[src/rtl/pipe_hazard_ctrl.sv]
// -----------------------------------------------------------------------------
// pipe_hazard_ctrl
//
// Hazard and sequencing controller for a 5-stage pipeline. Sits beside the
// decode stage and generates the stall/flush controls for PC, IF/ID and ID/EX
// from ID, EX and MEM stage status:
//   - load-use bubbles (load in EX feeding a source register of ID)
//   - taken-branch flushes of IF/ID and ID/EX
//   - interlocks against the multi-cycle mul/div unit (issue and result read)
//   - whole-pipe freeze while the data memory has not completed an access
// It also tracks mul/div occupancy with a small IDLE/BUSY FSM and keeps a
// saturating count of cycles in which the PC was held.
//
// Ports
//   clk, rst_n        clock, asynchronous active-low reset
//   MemRead_EX        instruction in EX is a load
//   RT_EX             destination register of that load
//   RS_ID, RT_ID      source registers of the instruction in ID
//   UseRt_ID          ID instruction actually reads rt
//   BranchTaken_EX    branch/jump resolved taken in EX
//   MdStart_ID        ID instruction is mult/div
//   MdIsDiv_ID        with MdStart_ID: 1 = div, 0 = mult
//   MdRead_ID         ID instruction is mfhi/mflo
//   MemReq_MEM        MEM stage performs a load/store
//   MemReady_MEM      data memory completes this cycle
//   StallPC           hold PC
//   StallIFID         hold IF/ID
//   FlushIFID         clear IF/ID
//   FlushIDEX         insert bubble into ID/EX
//   Freeze            hold ID/EX, EX/MEM, MEM/WB
//   MdBusy            mul/div unit occupied (straight from state register)
//   MdDone            pulse in the last busy cycle of the mul/div unit
//   stall_cycles      saturating count of cycles with StallPC high
// -----------------------------------------------------------------------------
module pipe_hazard_ctrl #(
  parameter int MUL_LAT = 4,
  parameter int DIV_LAT = 32,
  parameter int CNT_W   = 16
) (
  input  logic             clk,
  input  logic             rst_n,
  input  logic             MemRead_EX,
  input  logic [4:0]       RT_EX,
  input  logic [4:0]       RS_ID,
  input  logic [4:0]       RT_ID,
  input  logic             UseRt_ID,
  input  logic             BranchTaken_EX,
  input  logic             MdStart_ID,
  input  logic             MdIsDiv_ID,
  input  logic             MdRead_ID,
  input  logic             MemReq_MEM,
  input  logic             MemReady_MEM,
  output logic             StallPC,
  output logic             StallIFID,
  output logic             FlushIFID,
  output logic             FlushIDEX,
  output logic             Freeze,
  output logic             MdBusy,
  output logic             MdDone,
  output logic [CNT_W-1:0] stall_cycles
);

  // Down-counter must hold DIV_LAT-1, the largest reload value.
  localparam int MDC_W = $clog2(DIV_LAT + 1);

  localparam logic [MDC_W-1:0] MD_ZERO  = MDC_W'(0);
  localparam logic [MDC_W-1:0] MD_ONE   = MDC_W'(1);
  localparam logic [MDC_W-1:0] MUL_LOAD = MDC_W'(MUL_LAT - 1);
  localparam logic [MDC_W-1:0] DIV_LOAD = MDC_W'(DIV_LAT - 1);
  localparam logic [CNT_W-1:0] CNT_MAX  = {CNT_W{1'b1}};
  localparam logic [CNT_W-1:0] CNT_ONE  = CNT_W'(1);

  typedef enum logic [0:0] {
    ST_IDLE = 1'b0,
    ST_BUSY = 1'b1
  } md_state_t;

  md_state_t        r_state;
  logic [MDC_W-1:0] r_md_cnt;
  logic [CNT_W-1:0] r_stall_cnt;

  logic w_mem_wait;
  logic w_load_use;
  logic w_md_busy;
  logic w_md_done;
  logic w_md_hz;
  logic w_issue;
  logic w_stall_pc;
  logic w_stall_ifid;
  logic w_flush_ifid;
  logic w_flush_idex;
  logic w_freeze;

  // Hazard detection terms.
  assign w_mem_wait = MemReq_MEM & ~MemReady_MEM;
  // Register 0 is hard-wired zero, so a load into it never creates a hazard.
  assign w_load_use = MemRead_EX & (RT_EX != 5'd0) &
                      ((RT_EX == RS_ID) | (UseRt_ID & (RT_EX == RT_ID)));
  assign w_md_busy  = (r_state == ST_BUSY);
  assign w_md_done  = w_md_busy & (r_md_cnt == MD_ONE);
  // In the last busy cycle the result is available next cycle, so a reader
  // or a new mul/div in ID may proceed.
  assign w_md_hz    = w_md_busy & (MdStart_ID | MdRead_ID) & ~w_md_done;

  // A mul/div issues only when the ID instruction actually advances into EX.
  assign w_issue    = MdStart_ID & ~w_mem_wait & ~BranchTaken_EX &
                      ~w_load_use & ~w_md_hz;

  // Prioritised stall/flush decode; everything held low while in reset.
  always_comb begin
    w_stall_pc   = 1'b0;
    w_stall_ifid = 1'b0;
    w_flush_ifid = 1'b0;
    w_flush_idex = 1'b0;
    w_freeze     = 1'b0;
    if (!rst_n) begin
      w_stall_pc   = 1'b0;
      w_stall_ifid = 1'b0;
    end else if (w_mem_wait) begin
      // Memory stall freezes everything; a pending branch or load-use is
      // re-evaluated once the access completes.
      w_freeze     = 1'b1;
      w_stall_pc   = 1'b1;
      w_stall_ifid = 1'b1;
    end else if (BranchTaken_EX) begin
      // Wrong-path instructions in IF/ID and ID are discarded, so no stall.
      w_flush_ifid = 1'b1;
      w_flush_idex = 1'b1;
    end else if (w_load_use | w_md_hz) begin
      w_stall_pc   = 1'b1;
      w_stall_ifid = 1'b1;
      w_flush_idex = 1'b1;
    end else begin
      w_freeze     = 1'b0;
    end
  end

  // Mul/div occupancy FSM; the unit keeps counting through memory freezes.
  always_ff @(posedge clk or negedge rst_n) begin
    if (!rst_n) begin
      r_state  <= ST_IDLE;
      r_md_cnt <= MD_ZERO;
    end else begin
      case (r_state)
        ST_IDLE: begin
          if (w_issue) begin
            r_state  <= ST_BUSY;
            r_md_cnt <= MdIsDiv_ID ? DIV_LOAD : MUL_LOAD;
          end else begin
            r_state  <= ST_IDLE;
            r_md_cnt <= MD_ZERO;
          end
        end
        ST_BUSY: begin
          if (r_md_cnt == MD_ONE) begin
            // Back-to-back issue in the final cycle reloads without a gap.
            if (w_issue) begin
              r_state  <= ST_BUSY;
              r_md_cnt <= MdIsDiv_ID ? DIV_LOAD : MUL_LOAD;
            end else begin
              r_state  <= ST_IDLE;
              r_md_cnt <= MD_ZERO;
            end
          end else begin
            r_state  <= ST_BUSY;
            r_md_cnt <= r_md_cnt - MD_ONE;
          end
        end
        default: begin
          r_state  <= ST_IDLE;
          r_md_cnt <= MD_ZERO;
        end
      endcase
    end
  end

  // Saturating count of cycles in which the PC is held.
  always_ff @(posedge clk or negedge rst_n) begin
    if (!rst_n) begin
      r_stall_cnt <= {CNT_W{1'b0}};
    end else if (w_stall_pc && (r_stall_cnt != CNT_MAX)) begin
      r_stall_cnt <= r_stall_cnt + CNT_ONE;
    end else begin
      r_stall_cnt <= r_stall_cnt;
    end
  end

  assign StallPC      = w_stall_pc;
  assign StallIFID    = w_stall_ifid;
  assign FlushIFID    = w_flush_ifid;
  assign FlushIDEX    = w_flush_idex;
  assign Freeze       = w_freeze;
  assign MdBusy       = w_md_busy;
  assign MdDone       = w_md_done;
  assign stall_cycles = r_stall_cnt;

endmodule

[config.mk]
export PLATFORM = ihp-sg13g2
export DESIGN_NAME = pipe_hazard_ctrl
export DESIGN_NICKNAME = d
export VERILOG_FILES = /design/src/rtl/pipe_hazard_ctrl.sv
export SDC_FILE = /design/constraint.sdc
export NUM_CORES = 1
export LEC_CHECK = 0
export BUFFER_PORTS_ARGS = -buffer_cell sg13g2_buf_2
export CAP_MARGIN = 25
export CORE_MARGIN = 35
export CORE_UTILIZATION = 51
export DETAILED_ROUTE_END_ITERATION = 8
export HOLD_SLACK_MARGIN = 0.02
export PLACE_DENSITY_LB_ADDON = 0.3
export SLEW_MARGIN = 40
export SYNTH_ARGS = -nofsm -noshare
export SYNTH_HDL_FRONTEND = slang
export SYNTH_SLANG_ARGS = --single-unit
[constraint.sdc]
create_clock -name clk -period 1.7 [get_ports clk]
set_clock_uncertainty 0.05 [all_clocks]
set_input_delay 0.085 -clock clk [delete_from_list [all_inputs] [get_ports clk]]
set_output_delay 0.085 -clock clk [all_outputs]
set_load 0.005 [all_outputs]
### Word-level counts from Yosys, hierarchy flattened

Cells that the tools add are included.

* eq/ne operators: 4
* reductions and logical operators: 2
* bitwise operators: 21
* mux-type cells: 19
* add/subtract/negate cells: 2

Operators by type and width (number)
* 16-bit by 1-bit adder with 16-bit output, second input constant: 1
* 16-bit inequality test, second input constant: 1
* 1-bit 2-to-1 mux: 14
* 6-bit one-hot mux with 2 select lines: 1
* 1-bit bitwise AND: 11
* 5-bit equality test: 2
* 5-bit 2-to-1 mux: 2
* 1-bit NOT: 7
* 6-bit by 1-bit equality test with 1-bit output, second input constant: 1
* 6-bit 2-to-1 mux: 1
* 6-bit by 1-bit subtractor with 6-bit output, second input constant: 1
* 5-bit nonzero test: 1
* 1-bit OR: 3
* 1-bit one-hot mux with 2 select lines: 1
* 1-bit logical AND: 1

* word-level logic and storage cells: 51
* input bits: 25
* flip-flop bits (word level): 23
* output and inout bits: 23

### Longest topological paths before layout

Gate-level depths: netlist of the first run.

* depth after elaboration: 10
* depth in mapped cells: 8
* depth with buffers taken out: 6

### Worst setup path before layout of the first run

Ideal clock, no wire load.

* path kind: reg-to-reg
* from: register r_stall_cnt[2] (netlist: stall_cycles[2])
* to: register r_stall_cnt[1] (netlist: stall_cycles[1])
* setup time: 127 ps
* period minus slack after synthesis: 1226 ps
* buffers on the path: 2
* data arrival time: 1049 ps
* setup slack: 474 ps
* data required time: 1523 ps
* cell stages (with the launch flop): 9
* cells stage by stage: dfrbpq_1 > and4_1 > and4_1 > buf_2 > nand2_2 > or2_1 > buf_4 > nand3_1 > xnor2_1

* longest elaborated chain between the ends: 2

RTL lines
* from (decl): RTL line 80 `logic [CNT_W-1:0] r_stall_cnt;`
* from (signal assigned): RTL line 180 `r_stall_cnt <= {CNT_W{1'b0}};`
* from (signal assigned): RTL line 182 `r_stall_cnt <= r_stall_cnt + CNT_ONE;`
* from (signal assigned): RTL line 184 `r_stall_cnt <= r_stall_cnt;`
* 16-bit inequality test: RTL line 181 `end else if (w_stall_pc && (r_stall_cnt != CNT_MAX)) begin`
* 1-bit logical AND: RTL line 181

No other way between the ends.
A chain may end at the register's enable or synchronous reset.

### Worst setup path in the final report of the first run

* from: register r_stall_cnt[2] (netlist: stall_cycles[2])
* to: register r_stall_cnt[0] (netlist: stall_cycles[0])

Same word-level chain as after synthesis.

==> out/results.txt, run 1 <==
Mapped Cells - 138
Placer Congestion - 0.554
Post-synth top area share - 47.1%
Synth top area cells - dfrbpq_1 (47%), xnor2_1 (9.1%), xor2_1 (5.5%)
Slew @ Worst Pin - 221 ps
Die area - 19,200 um2
Synth Warn # - 1
Min Tclk post-route - 1450 ps
Sequential area share after synthesis - 47.1%
Total Routing Usage GR - 3.66%
IO Pins - 48
Crit Path Class - reg -> reg
DR vias - 1,090
Worst Setup End Kind - flip-flop
Layout cell share with drive strength beyond 1 - 28.5%
Clock Latency Late Sink - 190 ps
Leakage - 110 nW
Placement Setup Slack - 209 ps
Filler cell count - 231
Post-synth net total - 163
Peak VDD IR - 0.00533 V
Most common cell on crit path - and4_1
Post-Syn Area - 2390 um2
Slew Limit Fails - 0
Crit path cell chain - and4_1 > and4_1 > nand2_2 > or2_1 > buf_1 > a21o_1 > and2_1
Seq cells post-synth - 23
Largest net degree at the start of global routing - 9
Clock transition at path regs - 60 ps
Antenna viol nets, final - 0
FP Rows - 17
Area Overhead vs Synth - 19.2%
PwrDens - 537 nW/um2
Chip Width - 139 um
Crit path largest cell delay - 270 ps
DP Area - 2800 um2
Vias in the first global route - 1,154
Clock Tree Buf Depth - 2
IO buf count - 47
Diode count - 0
Metal3 WL - 2.57 mm
Slowest CP cell - and4_1
Post-CTS Hold Buffers - 0
Num CTS Buffers - 5
Setup TNS - 0 ps
Vias per inst - 5.65
Synthesized area per cell - 17.3 um2
CTS tree - built
WP data required - 1730 ps
Worst setup margin - 247 ps
Synth area leader - dfrbpq_1
Post-layout instance area - 2850 um2
First-pass GRT wire length - 7.82 mm
Metal4 WL post-DR - 11 um
Worst-path fanout max - 7
Well Taps - 0
Max cap viols - 0
Max-fanout violation count - 0
CP startpoint kind - flip-flop
Htree depth - 2
Worst Path Arrival - 1490 ps
GRT overflow - 0
Period utilisation layout - 85.4%
DRT Pass-1 Iters - 4
Metal2 WL - 2.62 mm
Die height - 139 um
Final #Nets - 219
Total core area - 4380 um2
# setup viols final - 0
WL/cell - 27.0 um
Max Used Layer - Metal4
Drt drc - 0
Fmax - 0.688 GHz
Sink Count - 23
Final Hold Viols - 0
Run status - finished clean
Post-CTS Setup Bufs - 0
Most frequent cells in the layout - buf_2 (52), dfrbpq_1 (23), xnor2_1 (15)
Commonest non-fill, non-tap cell in the layout - buf_2
Worst slew margin - 91.2%
Post_cts resized - 0
DR iter-0 viols - 45
RSZ-0062 raised after global routing - false
HP Class - in -> reg
Netlist cell types - 30
Starting density of the core - 54.6%
Post-DP HPWL - 4.54 mm
Antenna violations before repair - 0
Final wirelength - 5.20 mm
Root buf cell - buf_2
layer usage:
layer	vias up	global-route usage (%)
Metal1	600	-
Metal2	484	8.05
Metal3	6	6.70
Metal4	0	0
Metal5	-	0
cells by family (layout without fill, tap and decap cells):
group | after synthesis | count (layout) | share of synthesized area, %
XOR/XNOR | 24 | 24 | 14.6
multiplexers | 3 | 3 | 2.27
AND/OR/NAND/NOR | 64 | 64 | 26.1
buffers and inverters | 8 | 63 | 3.56
AO/OA/AOI/OAI | 16 | 16 | 6.44
flip-flops | 23 | 23 | 47.1
registers in the layout, summed over array words and instances, names as in the netlist:
| signal | flops |
|---|---|
| r_md_cnt | 6 |
| MdBusy | 1 |
| stall_cycles | 16 |
report_power, final:
group          switching (W)  total [W]  internal, W
clock network       0.000101   0.000162    0.0000605
registers          0.0000816   0.000993     0.000911
logic               0.000171   0.000378     0.000207
total               0.000353    0.00153      0.00118
worst max-delay path: cells and delay by family (launching register included):
| kind | cells | cell delay [ps] |
|---|---|---|
| flops | 1 | 230 |
| simple gates | 5 | 780 |
| compound gates | 1 | 140 |
| buf+inv | 1 | 150 |
metrics by stage:
stage	power [W]	instances	hold slack, ps	util (%)
after CTS	0.00155	193	32.0	65.1
after global placement	0.00137	187	233	64.0
after floorplan	0.00124	138	132	-
after detailed placement	0.00139	187	239	64.0
final	0.00153	193	37.4	65.1
after global routing	0.00161	193	43.5	65.1
path summary, 6_finish.rpt:
check / startpoint / to / slack, ps / cells after the start
hold reg to reg: stall_cycles[3] / stall_cycles[3] / 250 / 1
setup reg to reg: stall_cycles[2] / stall_cycles[0] / 250 / 7
setup / recovery: stall_cycles[2] / stall_cycles[0] / 250 / 7
min in group asynchronous: rst_n / r_md_cnt[1] / 280 / 2
hold / removal: MdStart_ID / r_md_cnt[0] / 40 / 3
max in group asynchronous: rst_n / stall_cycles[7] / 1050 / 3
cell usage after synthesis:
cell type	count
a21o_1	2
a21oi_1	2
a22oi_1	1
and2_1	6
and3_1	3
and4_1	3
buf_1	1
buf_2	1
buf_4	2
buf_8	1
dfrbpq_1	23
inv_1	3
mux2_1	3
nand2_1	5
nand2_2	1
nand2b_1	5
nand3_1	8
nand3b_1	1
nand4_1	7
nor2_1	11
nor2b_1	5
nor3_1	2
nor3_2	1
nor4_1	1
nor4_2	1
o21ai_1	11
or2_1	3
or4_1	1
xnor2_1	15
xor2_1	9
final cells by class:
type                    instances  area (um2)  share of cell area, %
clock inverters                 1        5.44                  0.191
repair buffers                 54         477                   16.7
multi-input cells             107        1180                   41.4
clock buffers                   5        45.4                   1.59
inverters                       3        16.3                  0.573
flip-flops and latches         23        1130                   39.5
No activity file was read; power rests on OpenSTA's default activity.
==> inputs of run 2 (changes only) <==
--- a/config.mk
+++ b/config.mk
@@ -11,7 +11,7 @@
 export CORE_UTILIZATION = 51
 export DETAILED_ROUTE_END_ITERATION = 8
 export HOLD_SLACK_MARGIN = 0.02
-export PLACE_DENSITY_LB_ADDON = 0.3
+export PLACE_DENSITY = 0.86
 export SLEW_MARGIN = 40
 export SYNTH_ARGS = -nofsm -noshare
 export SYNTH_HDL_FRONTEND = slang
==> out/results.txt, run 2 (synthesis results as in run 1) <==
IO Pins - 48 (unchanged)
DP Area - 2790 um2 (was 2800 um2)
Fmax - 0.677 GHz (was 0.688 GHz)
Slew Limit Fails - 0 (unchanged)
HP Class - in -> reg (unchanged)
Vias in the first global route - 1,123 (was 1,154)
Max-fanout violation count - 0 (unchanged)
WL/cell - 29.7 um (was 27.0 um)
Worst Path Arrival - 1520 ps (was 1490 ps)
Antenna viol nets, final - 0 (unchanged)
Htree depth - 2 (unchanged)
First-pass GRT wire length - 8.27 mm (was 7.82 mm)
FP Rows - 17 (unchanged)
Final wirelength - 5.70 mm (was 5.20 mm)
Worst slew margin - 90.3% (was 91.2%)
Crit Path Class - reg -> reg (unchanged)
Post_cts resized - 0 (unchanged)
Gate power share - 24.8% (was 24.7%)
Final #Nets - 218 (was 219)
Clk pwr share - 11.0% (was 10.5%)
Die area - 19,200 um2 (unchanged)
Peak VDD IR - 0.00286 V (was 0.00533 V)
Post-CTS Setup Bufs - 0 (unchanged)
Most frequent cells in the layout - buf_2 (52), dfrbpq_1 (23), xnor2_1 (15) (unchanged)
Sequential share of power - 64.2% (was 64.8%)
DR iter-0 viols - 45 (unchanged)
Chip Width - 139 um (unchanged)
Internal - 0.00118 W (about the same)
Switching power - 0.000370 W (was 0.000353 W)
Total core area - 4380 um2 (unchanged)
Post-CTS Hold Buffers - 0 (unchanged)
Worst setup margin - 223 ps (was 247 ps)
Metal4 WL post-DR - 95 um (was 11 um)
RSZ-0062 raised after global routing - false (unchanged)
Bufs and invs on worst path - 1 (unchanged)
Run status - finished clean (unchanged)
Power, Total - 0.00155 W (was 0.00153 W)
Slowest CP cell - and4_1 (unchanged)
Placement Setup Slack - 253 ps (was 209 ps)
Antenna violations before repair - 0 (unchanged)
Num CTS Buffers - 5 (unchanged)
Metal2 WL - 3.05 mm (was 2.62 mm)
Metal3 WL - 2.55 mm (was 2.57 mm)
Post-DP HPWL - 4.86 mm (was 4.54 mm)
Total Routing Usage GR - 3.94% (was 3.66%)
PwrDens - 544 nW/um2 (was 537 nW/um2)
Post-layout instance area - 2840 um2 (was 2850 um2)
Clock transition at path regs - 70 ps (was 60 ps)
Clock Latency Late Sink - 200 ps (was 190 ps)
Final Util - 65.0% (was 65.1%)
CP startpoint kind - flip-flop (unchanged)
Drt drc - 0 (unchanged)
Crit path largest cell delay - 270 ps (about the same)
Worst Setup End Kind - flip-flop (unchanged)
Leakage - 111 nW (was 110 nW)
Max cap viols - 0 (unchanged)
Crit path cell chain - and4_1 > and4_1 > nand2_2 > or2_1 > buf_1 > a21o_1 > and2_1 (unchanged)
Die height - 139 um (unchanged)
Switching portion of total power - 23.9% (was 23.0%)
Layout cell share with drive strength beyond 1 - 28.6% (was 28.5%)
Vias per inst - 6.01 (was 5.65)
WP data required - 1740 ps (was 1730 ps)
Slew @ Worst Pin - 244 ps (was 221 ps)
DR vias - 1,154 (was 1,090)
GRT overflow - 0 (unchanged)
Diode count - 0 (unchanged)
Root buf cell - buf_2 (unchanged)
Crit path max-delay family - simple AND/OR/NAND/NOR gates (unchanged)
Most common cell on crit path - and4_1 (unchanged)
Largest net degree at the start of global routing - 9 (unchanged)
Final Hold Viols - 0 (unchanged)
Area Overhead vs Synth - 18.9% (was 19.2%)
Worst-path fanout max - 8 (was 7)
Well Taps - 0 (unchanged)
Placer Congestion - 0.593 (was 0.554)
Commonest non-fill, non-tap cell in the layout - buf_2 (unchanged)
Period utilisation layout - 86.9% (was 85.4%)
Starting density of the core - 54.6% (unchanged)
Min Tclk post-route - 1480 ps (was 1450 ps)
Setup TNS - 0 ps (unchanged)
CTS tree - built (unchanged)
Filler cell count - 222 (was 231)
IO buf count - 47 (unchanged)
# setup viols final - 0 (unchanged)
Max reg flops - 16 (unchanged)
Clock Tree Buf Depth - 2 (unchanged)
Sink Count - 23 (unchanged)
DRT Pass-1 Iters - 4 (unchanged)
==> run 2: worst paths after layout <==
kind                                 start               end  slack, ps  depth (start not counted)
max                        stall_cycles[2]   stall_cycles[0]        220                          7
min                             MdStart_ID       r_md_cnt[0]         40                          3
max reg2reg                stall_cycles[2]   stall_cycles[0]        220                          7
min reg2reg                stall_cycles[3]   stall_cycles[3]        250                          1
max in group asynchronous            rst_n  stall_cycles[13]       1050                          3
min in group asynchronous            rst_n   stall_cycles[5]         70                          1
==> run 2: routing by layer <==
| metal | track usage (%) | vias to the layer above | share of wire [%] |
|---|---|---|---|
| Metal1 | - | 603 | - |
| Metal2 | 9.40 | 533 | 53 |
| Metal3 | 6.63 | 18 | 45 |
| Metal4 | 0 | 0 | 1.7 |
| Metal5 | 0 | - | 0 |
==> run 2: stage by stage <==
stage               instances  hold slack [ps]
floorplan                 138              132
global placement          186              229
detailed placement        186              236
global route              192             39.2
finish                    192             41.7
CTS                       192             29.9
==> run 2: layout make-up <==
cell class / instances / area, um2 / area share (%)
Clock buffer: 5 / 45.4 / 1.59
Clock inverter: 1 / 5.44 / 0.191
Inverter: 3 / 16.3 / 0.574
Multi-Input combinational cell: 107 / 1180 / 41.5
Sequential cell: 23 / 1130 / 39.6
Timing Repair Buffer: 53 / 470 / 16.5
==> run 2: worst min-delay path, delay by kind of cell <==
family                 cells  cell delay [ps]
and+or+nand+nor            1               50
AOI/OAI and AO/OA          1               60
buffers and inverters      1               70
==> run 2: power by group through the flow <==
stage	registers [W]	logic, W	clock network (W)
after floorplan	0.000992	0.000244	0
after global placement	0.00100	0.000370	0
after detailed placement	0.00101	0.000389	0
after CTS	0.000994	0.000393	0.000176
after global routing	0.00101	0.000426	0.000193
final	0.000994	0.000384	0.000170
==> inputs of run 3 (changes only) <==
--- a/config.mk
+++ b/config.mk
@@ -7,12 +7,11 @@
 export LEC_CHECK = 0
 export BUFFER_PORTS_ARGS = -buffer_cell sg13g2_buf_2
 export CAP_MARGIN = 25
-export CORE_MARGIN = 35
+export CORE_MARGIN = 25
 export CORE_UTILIZATION = 51
 export DETAILED_ROUTE_END_ITERATION = 8
 export HOLD_SLACK_MARGIN = 0.02
 export PLACE_DENSITY = 0.86
-export SLEW_MARGIN = 40
 export SYNTH_ARGS = -nofsm -noshare
 export SYNTH_HDL_FRONTEND = slang
 export SYNTH_SLANG_ARGS = --single-unit
==> constraint.sdc (replaced) <==
create_clock -name clk -period 1.7 [get_ports clk]
set_clock_uncertainty 0.05 [all_clocks]
set_input_delay 0 -clock clk [delete_from_list [all_inputs] [get_ports clk]]
set_output_delay 0 -clock clk [all_outputs]
set_load 0.005 [all_outputs]
==> out/results.txt, run 3 (synthesis results as in run 1) <==
Post-CTS Setup Bufs - 0 (unchanged)
DRT Pass-1 Iters - 4 (unchanged)
Clock transition at path regs - 60 ps (was 70 ps)
Most common cell on crit path - a21oi_1 (was and4_1)
Post-DP HPWL - 4.26 mm (was 4.86 mm)
HP Class - in -> reg (unchanged)
Switching portion of total power - 24.1% (was 23.9%)
First-pass GRT wire length - 7.86 mm (was 8.27 mm)
WP data required - 1710 ps (was 1740 ps)
Worst Path Arrival - 1480 ps (was 1520 ps)
CP startpoint kind - flip-flop (unchanged)
Sink Count - 23 (unchanged)
Clock Latency Late Sink - 190 ps (was 200 ps)
FP Rows - 17 (unchanged)
Leakage - 106 nW (was 111 nW)
Num CTS Buffers - 5 (unchanged)
PwrDens - 540 nW/um2 (was 544 nW/um2)
Max cap viols - 0 (unchanged)
Htree depth - 2 (unchanged)
Final wirelength - 5.08 mm (was 5.70 mm)
Starting density of the core - 55.0% (was 54.6%)
RSZ-0062 raised after global routing - false (unchanged)
Slew Limit Fails - 0 (unchanged)
Antenna viol nets, final - 0 (unchanged)
Layout cell share with drive strength beyond 1 - 28.9% (was 28.6%)
Run status - finished clean (unchanged)
IO buf count - 47 (unchanged)
Post_cts resized - 0 (unchanged)
Metal4 WL post-DR - 85 um (was 95 um)
Max reg flops - 16 (unchanged)
# setup viols final - 0 (unchanged)
Drt drc - 0 (unchanged)
Total Routing Usage GR - 5.14% (was 3.94%)
Vias per inst - 5.87 (was 6.01)
Most frequent cells in the layout - buf_2 (53), dfrbpq_1 (23), xnor2_1 (15) (was buf_2 (52), dfrbpq_1 (23), xnor2_1 (15))
DP Area - 2800 um2 (was 2790 um2)
DR vias - 1,138 (was 1,154)
IO Pins - 48 (unchanged)
Area Overhead vs Synth - 20.3% (was 18.9%)
DR iter-0 viols - 56 (was 45)
Fmax - 0.681 GHz (was 0.677 GHz)
Die height - 119 um (was 139 um)
Max-fanout violation count - 0 (unchanged)
GRT overflow - 0 (unchanged)
Metal3 WL - 2.21 mm (was 2.55 mm)
Min Tclk post-route - 1470 ps (was 1480 ps)
Gate power share - 25.0% (was 24.8%)
Switching power - 0.000375 W (was 0.000370 W)
Period utilisation layout - 86.4% (was 86.9%)
Metal2 WL - 2.79 mm (was 3.05 mm)
Post-layout instance area - 2880 um2 (was 2840 um2)
CTS tree - built (unchanged)
Worst slew margin - 88.3% (was 90.3%)
Antenna violations before repair - 0 (unchanged)
Slowest CP cell - nor4_1 (was and4_1)
Post-CTS Hold Buffers - 2 (was 0)
Diode count - 0 (unchanged)
Setup TNS - 0 ps (unchanged)
Chip Width - 119 um (was 139 um)
Root buf cell - buf_2 (unchanged)
Sequential share of power - 64.2% (about the same)
Largest net degree at the start of global routing - 9 (unchanged)
Clock Tree Buf Depth - 2 (unchanged)
Peak VDD IR - 0.00314 V (was 0.00286 V)
Placer Congestion - 0.570 (was 0.593)
Worst Setup End Kind - flip-flop (unchanged)
Worst-path fanout max - 8 (unchanged)
Crit Path Class - reg -> reg (unchanged)
Final #Nets - 220 (was 218)
Internal - 0.00118 W (about the same)
Vias in the first global route - 1,141 (was 1,123)
Total core area - 4350 um2 (was 4380 um2)
Crit path largest cell delay - 280 ps (was 270 ps)
Die area - 14,000 um2 (was 19,200 um2)
Final Hold Viols - 0 (unchanged)
Well Taps - 0 (unchanged)
Slew @ Worst Pin - 294 ps (was 244 ps)
Crit path cell chain - nor4_1 > a21oi_1 > a21oi_1 > o21ai_1 > buf_2 > nand3_1 > xnor2_1 (was and4_1 > and4_1 > nand2_2 > or2_1 > buf_1 > a21o_1 > and2_1)
Commonest non-fill, non-tap cell in the layout - buf_2 (unchanged)
WL/cell - 26.2 um (was 29.7 um)
Clk pwr share - 10.8% (was 11.0%)
## run 3: changes by cell type in the layout (fill, tap and decap cells not counted)
cell,before,now
buf_1,6,5
buf_2,52,53
dlygate4sd3_1,0,2
## run 3: final timing paths
path,from,to,slack [ps],depth (start not counted)
min reg2reg,stall_cycles[3],stall_cycles[3],250,1
max reg2reg,r_md_cnt[4],stall_cycles[5],230,7
max in group asynchronous,rst_n,stall_cycles[9],760,4
min,MdIsDiv_ID,r_md_cnt[3],30,4
min in group asynchronous,rst_n,MdBusy,300,2
max,r_md_cnt[4],stall_cycles[5],230,7
## run 3: area by class of cell
| type | instances | area (um2) |
|---|---|---|
| Sequential cell | 23 | 1130 |
| Fill cell | 224 | 1470 |
| Timing Repair Buffer | 55 | 504 |
| Inverter | 3 | 16.3 |
| Clock buffer | 5 | 45.4 |
| Multi-Input combinational cell | 107 | 1180 |
| Clock inverter | 1 | 5.44 |
## run 3: layer usage
| metal | share of wire [%] | global-route usage [%] |
|---|---|---|
| Metal2 | 55 | 13.4 |
| Metal5 | 0 | 0 |
| Metal3 | 43 | 7.86 |
| Metal4 | 1.7 | 0 |
## run 3: power by group through the flow
| stage | registers (W) | clock network (W) | logic, W |
|---|---|---|---|
| finish | 0.000999 | 0.000168 | 0.000388 |
| global route | 0.00101 | 0.000196 | 0.000431 |
| CTS | 0.000999 | 0.000174 | 0.000388 |
| detailed placement | 0.00101 | 0 | 0.000383 |
| global placement | 0.00100 | 0 | 0.000367 |
| floorplan | 0.000992 | 0 | 0.000244 |
## run 3: critical path, delay by kind of cell (launching register included)
kind | cells | cell delay [ps]
XOR/XNOR | 1 | 90
AO/OA/AOI/OAI | 3 | 470
flip-flops | 1 | 210
buffers and inverters | 1 | 170
AND/OR/NAND/NOR | 2 | 350
## run 3: stage by stage
stage	worst slack (ps)	hold slack, ps	std cells	util, %	total power, W
finish	231	34.2	194	66.2	0.00156
global route	88.0	25.9	194	66.2	0.00164
CTS	262	21.6	194	66.2	0.00156
detailed placement	294	141	186	64.3	0.00140
global placement	344	139	186	64.3	0.00137
floorplan	474	12.2	138	-	0.00124
